File: src/rtl/fdc_seek_ctrl.sv
// Floppy head-positioning controller: runs SEEK/RECAL commands by issuing
// timed active-low step pulses on the drive cable and tracking head position.
module fdc_seek_ctrl #(
   parameter int DRIVE_NUM      = 1,
   parameter int MAX_TRACK      = 79,
   parameter int RECAL_MAX      = 84,
   parameter int DIR_SETUP_CYC  = 50,
   parameter int STEP_PULSE_CYC = 150,
   parameter int STEP_RATE_CYC  = 300000,
   parameter int SETTLE_CYC     = 750000
) (
   input  logic       clk,
   input  logic       rst,
   input  logic       cmd_valid,
   output logic       cmd_ready,
   input  logic       cmd_op,
   input  logic [6:0] cmd_track,
   input  logic       motor_req,
   input  logic       sel_req,
   output logic       done,
   output logic       err,
   output logic [6:0] cur_track,
   output logic       track_valid,
   output logic [3:0] drive_sel_n,
   output logic       motor_on_n,
   output logic       dir_sel_n,
   output logic       step_n,
   input  logic       track_0_n
);

   localparam int CNT_MAX_A = (SETTLE_CYC > STEP_RATE_CYC) ? SETTLE_CYC : STEP_RATE_CYC;
   localparam int CNT_MAX   = (CNT_MAX_A > DIR_SETUP_CYC) ? CNT_MAX_A : DIR_SETUP_CYC;
   localparam int CNT_W     = $clog2(CNT_MAX + 1);
   localparam int PUL_W     = $clog2(RECAL_MAX + 1);

   localparam logic [CNT_W-1:0] SETUP_LAST  = CNT_W'(DIR_SETUP_CYC - 1);
   localparam logic [CNT_W-1:0] PULSE_LAST  = CNT_W'(STEP_PULSE_CYC - 1);
   localparam logic [CNT_W-1:0] RATE_LAST   = CNT_W'(STEP_RATE_CYC - 1);
   localparam logic [CNT_W-1:0] SETTLE_LAST = CNT_W'(SETTLE_CYC - 1);
   localparam logic [PUL_W-1:0] PUL_LIMIT   = PUL_W'(RECAL_MAX);
   localparam logic [6:0]       TRK_MAX     = 7'(MAX_TRACK);
   localparam logic [3:0]       SEL_BIT     = 4'(1 << DRIVE_NUM);

   typedef enum logic [2:0] {
      IDLE, CHECK, DIR_SETUP, STEP_LO, STEP_HI, SETTLE, DONE
   } state_t;

   state_t           state, state_nxt;
   logic [CNT_W-1:0] cnt, cnt_nxt;
   logic [PUL_W-1:0] pulses, pulses_nxt;
   logic             op, op_nxt;
   logic [6:0]       target, target_nxt;
   logic [6:0]       cur_nxt;
   logic             tv_nxt;
   logic             dir_nxt;
   logic             step_nxt;
   logic             done_nxt;
   logic             err_nxt;
   logic             enter_step;
   logic             t0_meta, t0_sync;
   logic             t0;

   assign t0        = ~t0_sync;
   assign cmd_ready = (state == IDLE);

   always_comb begin
      state_nxt  = state;
      cnt_nxt    = cnt;
      pulses_nxt = pulses;
      op_nxt     = op;
      target_nxt = target;
      cur_nxt    = cur_track;
      tv_nxt     = track_valid;
      dir_nxt    = dir_sel_n;
      step_nxt   = step_n;
      err_nxt    = err;
      enter_step = 1'b0;

      case (state)
         IDLE: begin
            if (cmd_valid) begin
               op_nxt     = cmd_op;
               target_nxt = cmd_track;
               err_nxt    = 1'b0;
               state_nxt  = CHECK;
            end
         end
         CHECK: begin
            cnt_nxt    = '0;
            pulses_nxt = '0;
            if (!op) begin
               if (!track_valid || target > TRK_MAX) begin
                  err_nxt   = 1'b1;
                  state_nxt = DONE;
               end else if (target == cur_track) begin
                  err_nxt   = 1'b0;
                  state_nxt = DONE;
               end else begin
                  dir_nxt   = (target > cur_track) ? 1'b0 : 1'b1;
                  state_nxt = DIR_SETUP;
               end
            end else if (t0) begin
               cur_nxt   = '0;
               tv_nxt    = 1'b1;
               err_nxt   = 1'b0;
               state_nxt = DONE;
            end else begin
               dir_nxt   = 1'b1;
               state_nxt = DIR_SETUP;
            end
         end
         DIR_SETUP: begin
            if (cnt == SETUP_LAST) enter_step = 1'b1;
            else                   cnt_nxt = cnt + 1'b1;
         end
         STEP_LO: begin
            cnt_nxt = cnt + 1'b1;
            if (cnt == PULSE_LAST) begin
               step_nxt  = 1'b1;
               state_nxt = STEP_HI;
            end
         end
         STEP_HI: begin
            if (cnt != RATE_LAST) begin
               cnt_nxt = cnt + 1'b1;
            end else if (!op) begin
               // Outward seek hitting track 00 early means our position was wrong
               if (dir_sel_n && t0 && cur_track != 7'd0) begin
                  cur_nxt   = '0;
                  tv_nxt    = 1'b0;
                  err_nxt   = 1'b1;
                  state_nxt = DONE;
               end else if (cur_track == target) begin
                  cnt_nxt   = '0;
                  state_nxt = SETTLE;
               end else begin
                  enter_step = 1'b1;
               end
            end else begin
               if (t0) begin
                  cur_nxt   = '0;
                  tv_nxt    = 1'b1;
                  cnt_nxt   = '0;
                  state_nxt = SETTLE;
               end else if (pulses == PUL_LIMIT) begin
                  tv_nxt    = 1'b0;
                  err_nxt   = 1'b1;
                  state_nxt = DONE;
               end else begin
                  enter_step = 1'b1;
               end
            end
         end
         SETTLE: begin
            if (cnt == SETTLE_LAST) begin
               err_nxt   = 1'b0;
               state_nxt = DONE;
            end else begin
               cnt_nxt = cnt + 1'b1;
            end
         end
         DONE:    state_nxt = IDLE;
         default: state_nxt = IDLE;
      endcase

      // Head position moves at the falling edge of each step pulse
      if (enter_step) begin
         state_nxt  = STEP_LO;
         step_nxt   = 1'b0;
         cnt_nxt    = '0;
         pulses_nxt = pulses + 1'b1;
         if (!dir_sel_n)              cur_nxt = cur_track + 7'd1;
         else if (cur_track != 7'd0)  cur_nxt = cur_track - 7'd1;
      end

      done_nxt = (state_nxt == DONE);
   end

   always_ff @(posedge clk or posedge rst) begin
      if (rst) begin
         state       <= IDLE;
         cnt         <= '0;
         pulses      <= '0;
         op          <= 1'b0;
         target      <= '0;
         cur_track   <= '0;
         track_valid <= 1'b0;
         dir_sel_n   <= 1'b1;
         step_n      <= 1'b1;
         done        <= 1'b0;
         err         <= 1'b0;
         drive_sel_n <= 4'hF;
         motor_on_n  <= 1'b1;
         t0_meta     <= 1'b1;
         t0_sync     <= 1'b1;
      end else begin
         state       <= state_nxt;
         cnt         <= cnt_nxt;
         pulses      <= pulses_nxt;
         op          <= op_nxt;
         target      <= target_nxt;
         cur_track   <= cur_nxt;
         track_valid <= tv_nxt;
         dir_sel_n   <= dir_nxt;
         step_n      <= step_nxt;
         done        <= done_nxt;
         err         <= err_nxt;
         drive_sel_n <= (sel_req || state != IDLE) ? ~SEL_BIT : 4'hF;
         motor_on_n  <= ~motor_req;
         t0_meta     <= track_0_n;
         t0_sync     <= t0_meta;
      end
   end

endmodule

File: config.mk
export PLATFORM = asap7
export DESIGN_NAME = fdc_seek_ctrl
export DESIGN_NICKNAME = d
export VERILOG_FILES = /design/src/rtl/fdc_seek_ctrl.sv
export SDC_FILE = /design/constraint.sdc
export NUM_CORES = 1
export LEC_CHECK = 0
export ABC_CLOCK_PERIOD_IN_PS = 740
export BUFFER_PORTS_ARGS = -buffer_cell BUFx4_ASAP7_75t_R
export CORE_UTILIZATION = 61
export CORNER = WC
export DETAILED_ROUTE_END_ITERATION = 12
export PLACE_DENSITY = 0.82
export SYNTH_ARGS = -nofsm -noshare
export SYNTH_HDL_FRONTEND = slang
export SYNTH_SLANG_ARGS = --single-unit
File: constraint.sdc
# times in ps, capacitances in fF
create_clock -name clk -period 740 [get_ports clk]
set_input_delay 74 -clock clk [delete_from_list [all_inputs] [get_ports clk]]
set_output_delay 74 -clock clk [all_outputs]
set_load 1 [all_outputs]
==> metrics.txt, run 1 <==
hold slack=around 8 ps; first-pass GRT wire length=between 1500 and 2000 µm; synth warn=1; routed via count=approximately 4,300; TritonRoute pass-1 iters=4; total grt overflow=0; async set-reset flop share out of synthesis=1.00; post-route setup slack=roughly 120 ps; post-DP HPWL=851 µm; Clock Power Share=0.144; insertion delay of the later-clocked pin in the worst-skew pair=just over 90 ps; clock root buffer=BUFx2; area occupied by multi-input gates=slightly above 30 µm²; layout overhead on the synthesized area=11.7%; Final #Nets=slightly above 500; leading area contributor after synthesis=DFFASRHQNx1; Crit Path Max Fanout=14; Post-route DRC=0; sequential area share after synthesis=0.365; Buffers on Ports=28; Starting DRT DRC Count=between 80 and 90; Top Usage Layer GRT=M2; final critical-path share of the clock period=0.844; Die Ht=about 12 µm; reg2reg start=cur_track[2]; final core utilization=0.693; Buf/Inv on CP=1; Vias/cell=between 7 and 8; largest cells by area after synthesis=DFFASRHQNx1 37%, AO21x1 6.9%, OA21x2 4.7%; Syn Inst Count=between 400 and 500; Ant. Diodes=0; Worst-Margin Slew=between 150 and 200 ps; Hold Crit Class=input port to flip-flop; WHS Endpoint=drive_sel_n[1]; reg2reg setup slack=around 120 ps; Slew headroom=0.415; WL M3=between 500 and 600 µm; die width=roughly 12 µm; Leak=between 600 and 700 nW; Worst-path clk slew=a little under 80 ps; post-synth top area share=0.365; placed cells=about 560; die area=about 130 µm²; clk buf depth=2; CP Cell Sequence=AND5x1 -> AOI211x1 -> OA31x2 -> OAI21x1 -> BUFx3 -> AO21x1 -> OR3x1; Worst VDD drop=1.63 mV; final cell count without fillers=between 500 and 600; Hold Path Depth=3; Reg power frac=0.303; Final Hold Fails=0; most used flip-flop cell after synthesis=DFFASRHQNx1; Placement Cell Area=between 60 and 70 µm²; Yosys cell types=between 40 and 50; wire per inst=roughly 2.0 µm; M3 Use GR=0.214; vias in the first global route=a little under 4,000; IO Count=32; Post-Synthesis Cell Area=56.1 µm²; total clock sinks=54; DRT antenna net count=0; Pwr Density=around 4200 nW/µm²; Final setup viols=0; fin area=~63 µm²; post-layout minimum cycle time=about 620 ps; WL M2=~420 µm; worst slack, placed=~140 ps; gpl congestion=~0.56; top post-synthesis cells by count=56 x INVx1, 54 x DFFASRHQNx1, 44 x AO21x1; CTS tree=built; critical path's top delay family=compound AO/OA/AOI/OAI gates; M2 usage=0.249; DR WL M4=121 µm; Internal Power=around 0.15 mW; Comb power frac=0.554; r2r endpoint=state[1]; Crit Path Category=flip-flop to flip-flop; site row count=35; H-tree levels=2; Fmax=1600 MHz; Max-Cap Viols=0; Syn Area/Cell=0.130 µm²; CP endpoint kind=flip-flop; Num CTS Buffers=5; GRT Util Overall=0.102; most common cell in the netlist=INVx1; hold wc startpoint=sel_req; status=finished, final reports clean; switching pwr=roughly 0.12 mW; CP arrival=691 ps; max incr delay on CP=roughly 160 ps; Final Max Tran Viols=0; worst-case reg-to-reg path depth=7; Tot Pwr=between 0.2 and 0.3 mW; share of layout cells above drive strength 1=0.246; Critical Path RT=between 800 and 900 ps; core box area=90.3 µm²; Storage cell area=20.5 µm²; Yosys reg bits=between 50 and 60; Filler cells=around 500; CP max-delay cell=DFFASRHQNx1; largest net degree at the start of global routing=38; RSZ-0062 raised after global routing=false; Starting Density=0.621; final wirelength=approximately 1100 µm; clock skew=roughly 11 ps; setup TNS=0 ps; crit start category=flip-flop; Switching Fraction=0.446; GR Util M4=0.0181
==> cell usage in the layout (no fill, tap or decap), types with 2 or more instances in the layout <==
| cell type | n |
|---|---|
| BUFx10 | 2 |
| MAJx2 | 3 |
| OA31x2 | 6 |
| AO32x1 | 3 |
| AND5x1 | 7 |
| NAND2x1 | 26 |
| BUFx2 | 11 |
| OR4x2 | 2 |
| INVx1 | 55 |
| NOR3x1 | 2 |
| OR5x1 | 3 |
| OR3x1 | 28 |
| AOI221x1 | 3 |
| AND2x2 | 18 |
| OAI22x1 | 4 |
| AOI21x1 | 14 |
| OR2x2 | 7 |
| AOI22x1 | 2 |
| OA211x2 | 5 |
| XOR2x2 | 4 |
| XNOR2x2 | 2 |
| AND3x1 | 21 |
| BUFx4 | 28 |
| NOR2x1 | 14 |
| DFFASRHQNx1 | 54 |
| AO221x1 | 3 |
| OR4x1 | 10 |
| TIEHIx1 | 57 |
| OAI21x1 | 18 |
| AO21x1 | 44 |
| OA21x2 | 26 |
| AND4x1 | 7 |
==> cell families after synthesis <==
logic type / synth area share
AND/OR/NAND/NOR: 0.247
AO/OA/AOI/OAI: 0.273
buffers and inverters: 0.0871
flip-flops: 0.365
XOR/XNOR: 0.0203
adder cells (fa/ha/maj): 0.00702
other: 0.000780
==> how the worst max path moves through the flow <==
stage	startpoint	end	slack (ps)	depth (start not counted)
detailed placement	cur_track[2]	state[0]	138	7
CTS	cur_track[2]	state[1]	124	7
global route	cur_track[2]	state[0]	96	7
global placement	cur_track[2]	state[0]	151	7
floorplan	cnt[3]	cnt[16]	177	9
finish	cur_track[2]	state[1]	115	7
==> power groups by stage <==
| stage | Clock (mW) | Sequential, mW | Combinational [mW] |
|---|---|---|---|
| 6_report | 0.0381 | 0.0802 | 0.147 |
| 5_1_grt | 0.0404 | 0.0814 | 0.153 |
| 4_1_cts | 0.0377 | 0.0798 | 0.145 |
| 3_5_place_dp | 0 | 0.0815 | 0.144 |
| 3_3_place_gp | 0 | 0.0812 | 0.143 |
| 2_1_floorplan | 0 | 0.0742 | 0.132 |
==> area by class of cell <==
cell class / instances / share of cell area
tie cells: 57 / 0.0398
clock inverters: 1 / 0.00512
inverters: 56 / 0.0396
flip-flops and latches: 54 / 0.327
multi-input cells: 291 / 0.490
clock buffers: 7 / 0.0123
repair buffers: 35 / 0.0540
well taps: 70 / 0.0326
==> sequential cells by signal, indices dropped and copies added (netlist names), 3 cells and up <==
register	cells
cnt	20
target	7
pulses	7
cur_track	7
state	3
==> per-layer routing <==
layer	share of wire	vias up
M2	0.37	2356
M4	0.11	27
M1	-	1589
M7	0	-
M3	0.51	311
M6	0	0
M5	0.017	0
==> worst min-delay path, cell delays in order <==
cell and delay [ps]:
BUFx4 27, INVx1 9, AND2x2 28
==> timing repair <==
item,4_1_cts,5_1_grt
setup buffers,0,0
endpoints found under the setup margin,0,0
resized for setup,0,0
hold buffers,2,2
hold endpoints to repair,2,2
(Power assumes the default switching activity.)
==> run 2, diff against run 1 <==
==> config.mk (replaced) <==
export PLATFORM = asap7
export DESIGN_NAME = fdc_seek_ctrl
export DESIGN_NICKNAME = d
export VERILOG_FILES = /design/src/rtl/fdc_seek_ctrl.sv
export SDC_FILE = /design/constraint.sdc
export NUM_CORES = 1
export LEC_CHECK = 0
export ABC_CLOCK_PERIOD_IN_PS = 566
export BUFFER_PORTS_ARGS = -buffer_cell BUFx4_ASAP7_75t_R
export CORE_UTILIZATION = 55
export CORNER = WC
export DETAILED_ROUTE_END_ITERATION = 12
export PLACE_DENSITY = 0.79
export SYNTH_ARGS = -nofsm -noshare
export SYNTH_HDL_FRONTEND = slang
export SYNTH_SLANG_ARGS = --single-unit
==> constraint.sdc (replaced) <==
# times in ps, capacitances in fF
create_clock -name clk -period 566 [get_ports clk]
set_input_delay 56.6 -clock clk [delete_from_list [all_inputs] [get_ports clk]]
set_output_delay 56.6 -clock clk [all_outputs]
set_load 1 [all_outputs]
==> metrics.txt, run 2 (synthesis results as in run 1) <==
clk buf depth=2 (unchanged); Starting Density=0.559 (was 0.621); DR WL M4=112 µm (was 121 µm); core box area=100 µm² (was 90.3 µm²); wire per inst=1.84 µm (was 1.98 µm); Crit Path Category=flip-flop to flip-flop (unchanged); Placement Cell Area=63.4 µm² (was 61.3 µm²); Worst VDD drop=1.99 mV (was 1.63 mV); gpl congestion=0.570 (was 0.558); vias in the first global route=4,019 (was 3,868); Hold Crit Class=input port to async pin (was input port to flip-flop); DRT antenna net count=0 (unchanged); final wirelength=1140 µm (was 1130 µm); GRT Util Overall=0.0962 (was 0.102); RSZ-0062 raised after global routing=false (unchanged); final critical-path share of the clock period=0.983 (was 0.844); Filler cells=539 (was 503); Final #Nets=559 (was 514); Final Max Tran Viols=0 (unchanged); fin area=65.7 µm² (was 62.6 µm²); post-DP HPWL=885 µm (was 851 µm); final cell count without fillers=620 (was 571); TritonRoute pass-1 iters=4 (unchanged); Tot Pwr=0.349 mW (was 0.265 mW); Fmax=1800 MHz (was 1600 MHz); die area=146 µm² (was 134 µm²); Post-route DRC=0 (unchanged); max layer used=M5 (unchanged); Leak=749 nW (was 689 nW); insertion delay of the later-clocked pin in the worst-skew pair=91 ps (was 92 ps); share of layout cells above drive strength 1=0.308 (was 0.246); status=finished, final reports clean (unchanged); post-cts sizing count=0 (unchanged); Final setup viols=0 (unchanged); die width=12.1 µm (was 11.6 µm); CTS tree=built (unchanged); Die Ht=12.1 µm (was 11.6 µm); Biggest register=cnt (unchanged); routed via count=4,389 (was 4,283); site row count=37 (was 35); first-pass GRT wire length=1880 µm (was 1830 µm); Worst-path clk slew=73 ps (was 78 ps); post-layout minimum cycle time=556 ps (was 625 ps); Vias/cell=7.08 (was 7.50); H-tree levels=2 (unchanged); Slew headroom=0.380 (was 0.415); Num CTS Buffers=5 (unchanged); Crit Path Max Fanout=6 (was 14); Final Hold Fails=0 (unchanged); CP endpoint kind=flip-flop (unchanged); IO Count=32 (unchanged); worst slack, placed=19.2 ps (was 138 ps); layout overhead on the synthesized area=17.2% (was 11.7%); total grt overflow=0 (unchanged); clock skew=10.4 ps (was 11.4 ps); Pwr Density=5310 nW/µm² (was 4230 nW/µm²); setup TNS=0 ps (unchanged); Ant. Diodes=0 (unchanged); Starting DRT DRC Count=102 (was 82); Buffers on Ports=28 (unchanged); post-route setup slack=9.57 ps (was 115 ps); CP arrival=619 ps (was 691 ps); crit start category=flip-flop (unchanged); WL M2=407 µm (was 417 µm); clock root buffer=BUFx2 (unchanged); Worst-Margin Slew=198 ps (was 187 ps); total clock sinks=54 (unchanged); most frequent cells in the layout=57 x TIEHIx1, 57 x BUFx2, 55 x INVx1, 54 x DFFASRHQNx1, 44 x AO21x1 (was 57 x TIEHIx1, 55 x INVx1, 54 x DFFASRHQNx1, 44 x AO21x1); placed cells=590 (was 559); Max-Cap Viols=0 (unchanged); WL M3=599 µm (was 571 µm); Critical Path RT=629 ps (was 806 ps); max reg flops=20 (unchanged); largest net degree at the start of global routing=40 (was 38)
[run 2: layout make-up]
cell class	count	area, µm²	share of cell area
well taps	74	2.16	0.0328
multi-input cells	291	30.7	0.467
clock buffers	7	0.642	0.00976
clock inverters	1	0.102	0.00155
repair buffers	80	6.72	0.102
flip-flops and latches	54	20.5	0.311
tie cells	57	2.49	0.0379
inverters	56	2.48	0.0377
[run 2: metal layers]
metal | GRT usage | vias to the layer above
M3 | 0.208 | 312
M5 | 0.0190 | 0
M1 | - | 1679
M2 | 0.219 | 2364
M6 | 0 | 0
M4 | 0.0208 | 34
M7 | 0 | -
[run 2: what timing repair did]
action,in CTS,in global routing
setup buffers,0,8
hold buffers,13,1
setup endpoints to repair,0,9
endpoints found under the hold margin,11,1
[run 2: power breakdown]
part           switching, mW  total, mW  internal [mW]
Combinational          0.112      0.207         0.0947
Clock                 0.0280     0.0434         0.0154
Sequential            0.0148     0.0989         0.0840
[run 2: final timing paths]
path                         start  slack, ps  depth (start not counted)        endpoint
max                         cnt[1]         10                          7         cnt[16]
min                            rst          4                          2       target[0]
max reg2reg                 cnt[1]         10                          7         cnt[16]
min reg2reg                t0_meta         66                          1         t0_sync
max in group asynchronous      rst        394                          3          cnt[3]
min in group clk           sel_req         14                          4  drive_sel_n[1]
[run 2: metrics by stage]
step | hold slack [ps] | util
after detailed placement | 68.6 | 0.632
after global placement | 69.0 | 0.632
after floorplan | 37.7 | -
after CTS | 3.97 | 0.649
after global routing | 2.62 | 0.655
final | 4.02 | 0.655
[run 2: worst max-delay path, cell delays in order, from the launching register on]
cell         delay, ps
DFFASRHQNx1        128
OR5x1               97
OR4x1               72
OR2x2               55
OR3x1               69
OR3x1               51
AO21x1              36
AOI21x1             18
==> run 3, diff against run 2 <==
--- a/config.mk
+++ b/config.mk
@@ -5,9 +5,10 @@
 export SDC_FILE = /design/constraint.sdc
 export NUM_CORES = 1
 export LEC_CHECK = 0
+export ABC_AREA = 1
 export ABC_CLOCK_PERIOD_IN_PS = 566
 export BUFFER_PORTS_ARGS = -buffer_cell BUFx4_ASAP7_75t_R
-export CORE_UTILIZATION = 55
+export CORE_UTILIZATION = 56
 export CORNER = WC
 export DETAILED_ROUTE_END_ITERATION = 12
 export PLACE_DENSITY = 0.79
==> metrics.txt, run 3 <==
final wirelength=1180 µm (was 1140 µm); hold wc startpoint=sel_req; core box area=113 µm² (was 100 µm²); wire per inst=1.71 µm (was 1.84 µm); main combinational cell family by area after synthesis=simple AND/OR/NAND/NOR gates (was compound AO/OA/AOI/OAI gates); Hold Crit Class=input port to flip-flop (was input port to async pin); layout overhead on the synthesized area=12.7% (was 17.2%); Num CTS Buffers=5 (unchanged); most common cell after layout, fill and taps aside=NAND2x1; largest cells by area after synthesis=DFFASRHQNx1 31%, NAND2x1 11%, OAI21x1 7.7% (was DFFASRHQNx1 37%, AO21x1 6.9%, OA21x2 4.7%); Worst-path clk slew=43 ps (was 73 ps); Critical Path Source=cnt[1] (unchanged); Fmax=1860 MHz (was 1800 MHz); die width=12.8 µm (was 12.1 µm); Post-route DRC=0 (unchanged); Final #Nets=623 (was 559); hold slack=6.08 ps (was 4.02 ps); Die Ht=12.8 µm (was 12.1 µm); CP max-delay cell=DFFASRHQNx1 (unchanged); vias in the first global route=4,265 (was 4,019); GR Util M4=0.0168 (was 0.0208); clock root buffer=BUFx4 (was BUFx2); max incr delay on CP=125 ps (was 128 ps); leading area contributor after synthesis=DFFASRHQNx1 (unchanged); post-route setup slack=27.6 ps (was 9.57 ps); Max-Cap Viols=0 (unchanged); Crit Path Category=flip-flop to flip-flop (unchanged); post-layout minimum cycle time=538 ps (was 556 ps); CP Cell Sequence=NOR2x2 -> NAND2x2 -> NOR2x1 -> NAND3x2 -> INVx2 -> AOI21x1 -> BUFx3 -> NAND3x1 -> OAI21x1 (was OR5x1 -> OR4x1 -> OR2x2 -> OR3x1 -> OR3x1 -> AO21x1 -> AOI21x1); xor and xnor area share after synthesis=0.0739 (was 0.0203); status=finished, final reports clean (unchanged); largest net degree at the start of global routing=38 (was 40); CP endpoint kind=flip-flop (unchanged); Crit Path Max Fanout=14 (was 6); async set-reset flop share out of synthesis=1.00 (unchanged); top post-synthesis cells by count=85 x NAND2x1, 66 x INVx1, 54 x DFFASRHQNx1 (was 56 x INVx1, 54 x DFFASRHQNx1, 44 x AO21x1); M3 Use GR=0.203 (was 0.208); TritonRoute pass-1 iters=2 (was 4); clock skew=7.24 ps (was 10.4 ps); Starting Density=0.575 (was 0.559); DR WL M4=81 µm (was 112 µm); post-synthesis simple-gate area fraction=0.339 (was 0.247); Adder-Cell Fraction of Synth Area=0.00403 (was 0.00702); Starting DRT DRC Count=42 (was 102); Slew headroom=0.404 (was 0.380); Biggest register=cnt (unchanged); routed via count=4,458 (was 4,389); GRT Util Overall=0.0912 (was 0.0962); most common cell in the netlist=NAND2x1 (was INVx1); worst slack, placed=34.3 ps (was 19.2 ps); total clock sinks=54 (unchanged); CTS tree=built (unchanged); WL M2=429 µm (was 407 µm); Critical Path RT=621 ps (was 629 ps); first-pass GRT wire length=1970 µm (was 1880 µm); RSZ-0062 raised after global routing=false (unchanged); Post-Synthesis Cell Area=65.1 µm² (was 56.1 µm²); post-DP HPWL=966 µm (was 885 µm); Syn Inst Count=512 (was 430); sequential area share after synthesis=0.315 (was 0.365); Buffers on Ports=28 (unchanged); max reg flops=20 (unchanged); Vias/cell=6.49 (was 7.08); M2 usage=0.202 (was 0.219); final critical-path share of the clock period=0.951 (was 0.983); Final setup viols=0 (unchanged); H-tree levels=2 (unchanged); Placement Cell Area=72.3 µm² (was 63.4 µm²); Pwr Density=4840 nW/µm² (was 5310 nW/µm²); Leak=834 nW (was 749 nW); most used flip-flop cell after synthesis=DFFASRHQNx1 (unchanged); post-cts sizing count=0 (unchanged); Final Hold Fails=0 (unchanged); setup TNS=0 ps (unchanged); most frequent cells in the layout=85 x NAND2x1, 65 x INVx1, 57 x TIEHIx1, 54 x DFFASRHQNx1, 48 x NOR2x1 (was 57 x TIEHIx1, 57 x BUFx2, 55 x INVx1, 54 x DFFASRHQNx1, 44 x AO21x1); Yosys reg bits=54 (unchanged); DRT antenna net count=0 (unchanged); Final Max Tran Viols=0 (unchanged); Yosys cell types=34 (was 41); site row count=39 (was 37); share of layout cells above drive strength 1=0.251 (was 0.308); post-synthesis compound-gate area fraction=0.185 (was 0.273); crit start category=flip-flop (unchanged); clk buf depth=2 (unchanged); CP arrival=594 ps (was 619 ps); Worst-Margin Slew=191 ps (was 198 ps); WL M3=642 µm (was 599 µm); Syn Area/Cell=0.127 µm² (was 0.130 µm²); reg2reg start=cnt[1] (unchanged); IO Count=32 (unchanged); total grt overflow=0 (unchanged); die area=163 µm² (was 146 µm²); insertion delay of the later-clocked pin in the worst-skew pair=87 ps (was 91 ps); gpl congestion=0.527 (was 0.570); fin area=73.3 µm² (was 65.7 µm²); post-synth top area share=0.315 (was 0.365); Worst VDD drop=2.55 mV (was 1.99 mV); Ant. Diodes=0 (unchanged); Top Usage Layer GRT=M3 (was M2); synth warn=1 (unchanged)
run 3: cell count changes after synthesis, moves of 14 or more:
cell     previous run  this run
NAND2x1            26        85
NOR2x1             14        48
OAI21x1            18        43
OR3x1              28         4
AO21x1             44        22
XOR2x2              4        25
NAND3x1             1        19
BUFx2              21         7
run 3: metal layers:
metal  share of wire  up-vias
M7                 0        -
M6                 0        0
M5             0.020        0
M4             0.069       28
M3              0.55      188
M2              0.36     2481
M1                 -     1761
run 3: worst paths after layout:
| check | slack [ps] | cells past startpoint | to |
|---|---|---|---|
| max | 28 | 9 | cnt[4] |
| min | 6 | 3 | drive_sel_n[1] |
| max reg2reg | 28 | 9 | cnt[4] |
| min reg2reg | 68 | 1 | t0_sync |
| max in group asynchronous | 412 | 3 | cnt[8] |
| min in group asynchronous | 15 | 2 | cur_track[0] |
run 3: area by class of cell:
class	count	area (µm²)
inverter	73	3.32
fill	613	39.8
timing repair buffer	54	4.78
clock buffer	6	0.685
tie	57	2.49
sequential	54	20.5
clock inverter	1	0.0729
tap	78	2.27
multi-input combinational	364	39.2
run 3: where the power goes:
part	switching (mW)	internal, mW	total (mW)
Clock	0.0272	0.0178	0.0451
Sequential	0.0179	0.0833	0.101
Combinational	0.125	0.0834	0.209
run 3: through the flow:
| stage | instances | total power, mW | util |
|---|---|---|---|
| finish | 687 | 0.355 | 0.648 |
| CTS | 686 | 0.356 | 0.647 |
| detailed placement | 676 | 0.312 | 0.639 |
| global route | 687 | 0.370 | 0.648 |
| global placement | 676 | 0.309 | 0.639 |
| floorplan | 568 | 0.279 | - |
run 3: cell families after synthesis:
logic type,count (synthesis)
AO/OA/AOI/OAI,108
XOR/XNOR,30
adder cells (fa/ha/maj),2
buffers and inverters,93
flip-flops,54
other,1
AND/OR/NAND/NOR,224
run 3: timing repair:
item	4_1_cts	5_1_grt
setup buffers	0	0
hold buffers	3	1
hold endpoints to repair	2	1
run 3: critical path: cells and delay by family (launching register included):
| kind | cells | cell delay, ps |
|---|---|---|
| DFF | 1 | 125 |
| and+or+nand+nor | 5 | 209 |
| buffers and inverters | 2 | 107 |
| AOI/OAI and AO/OA | 2 | 60 |
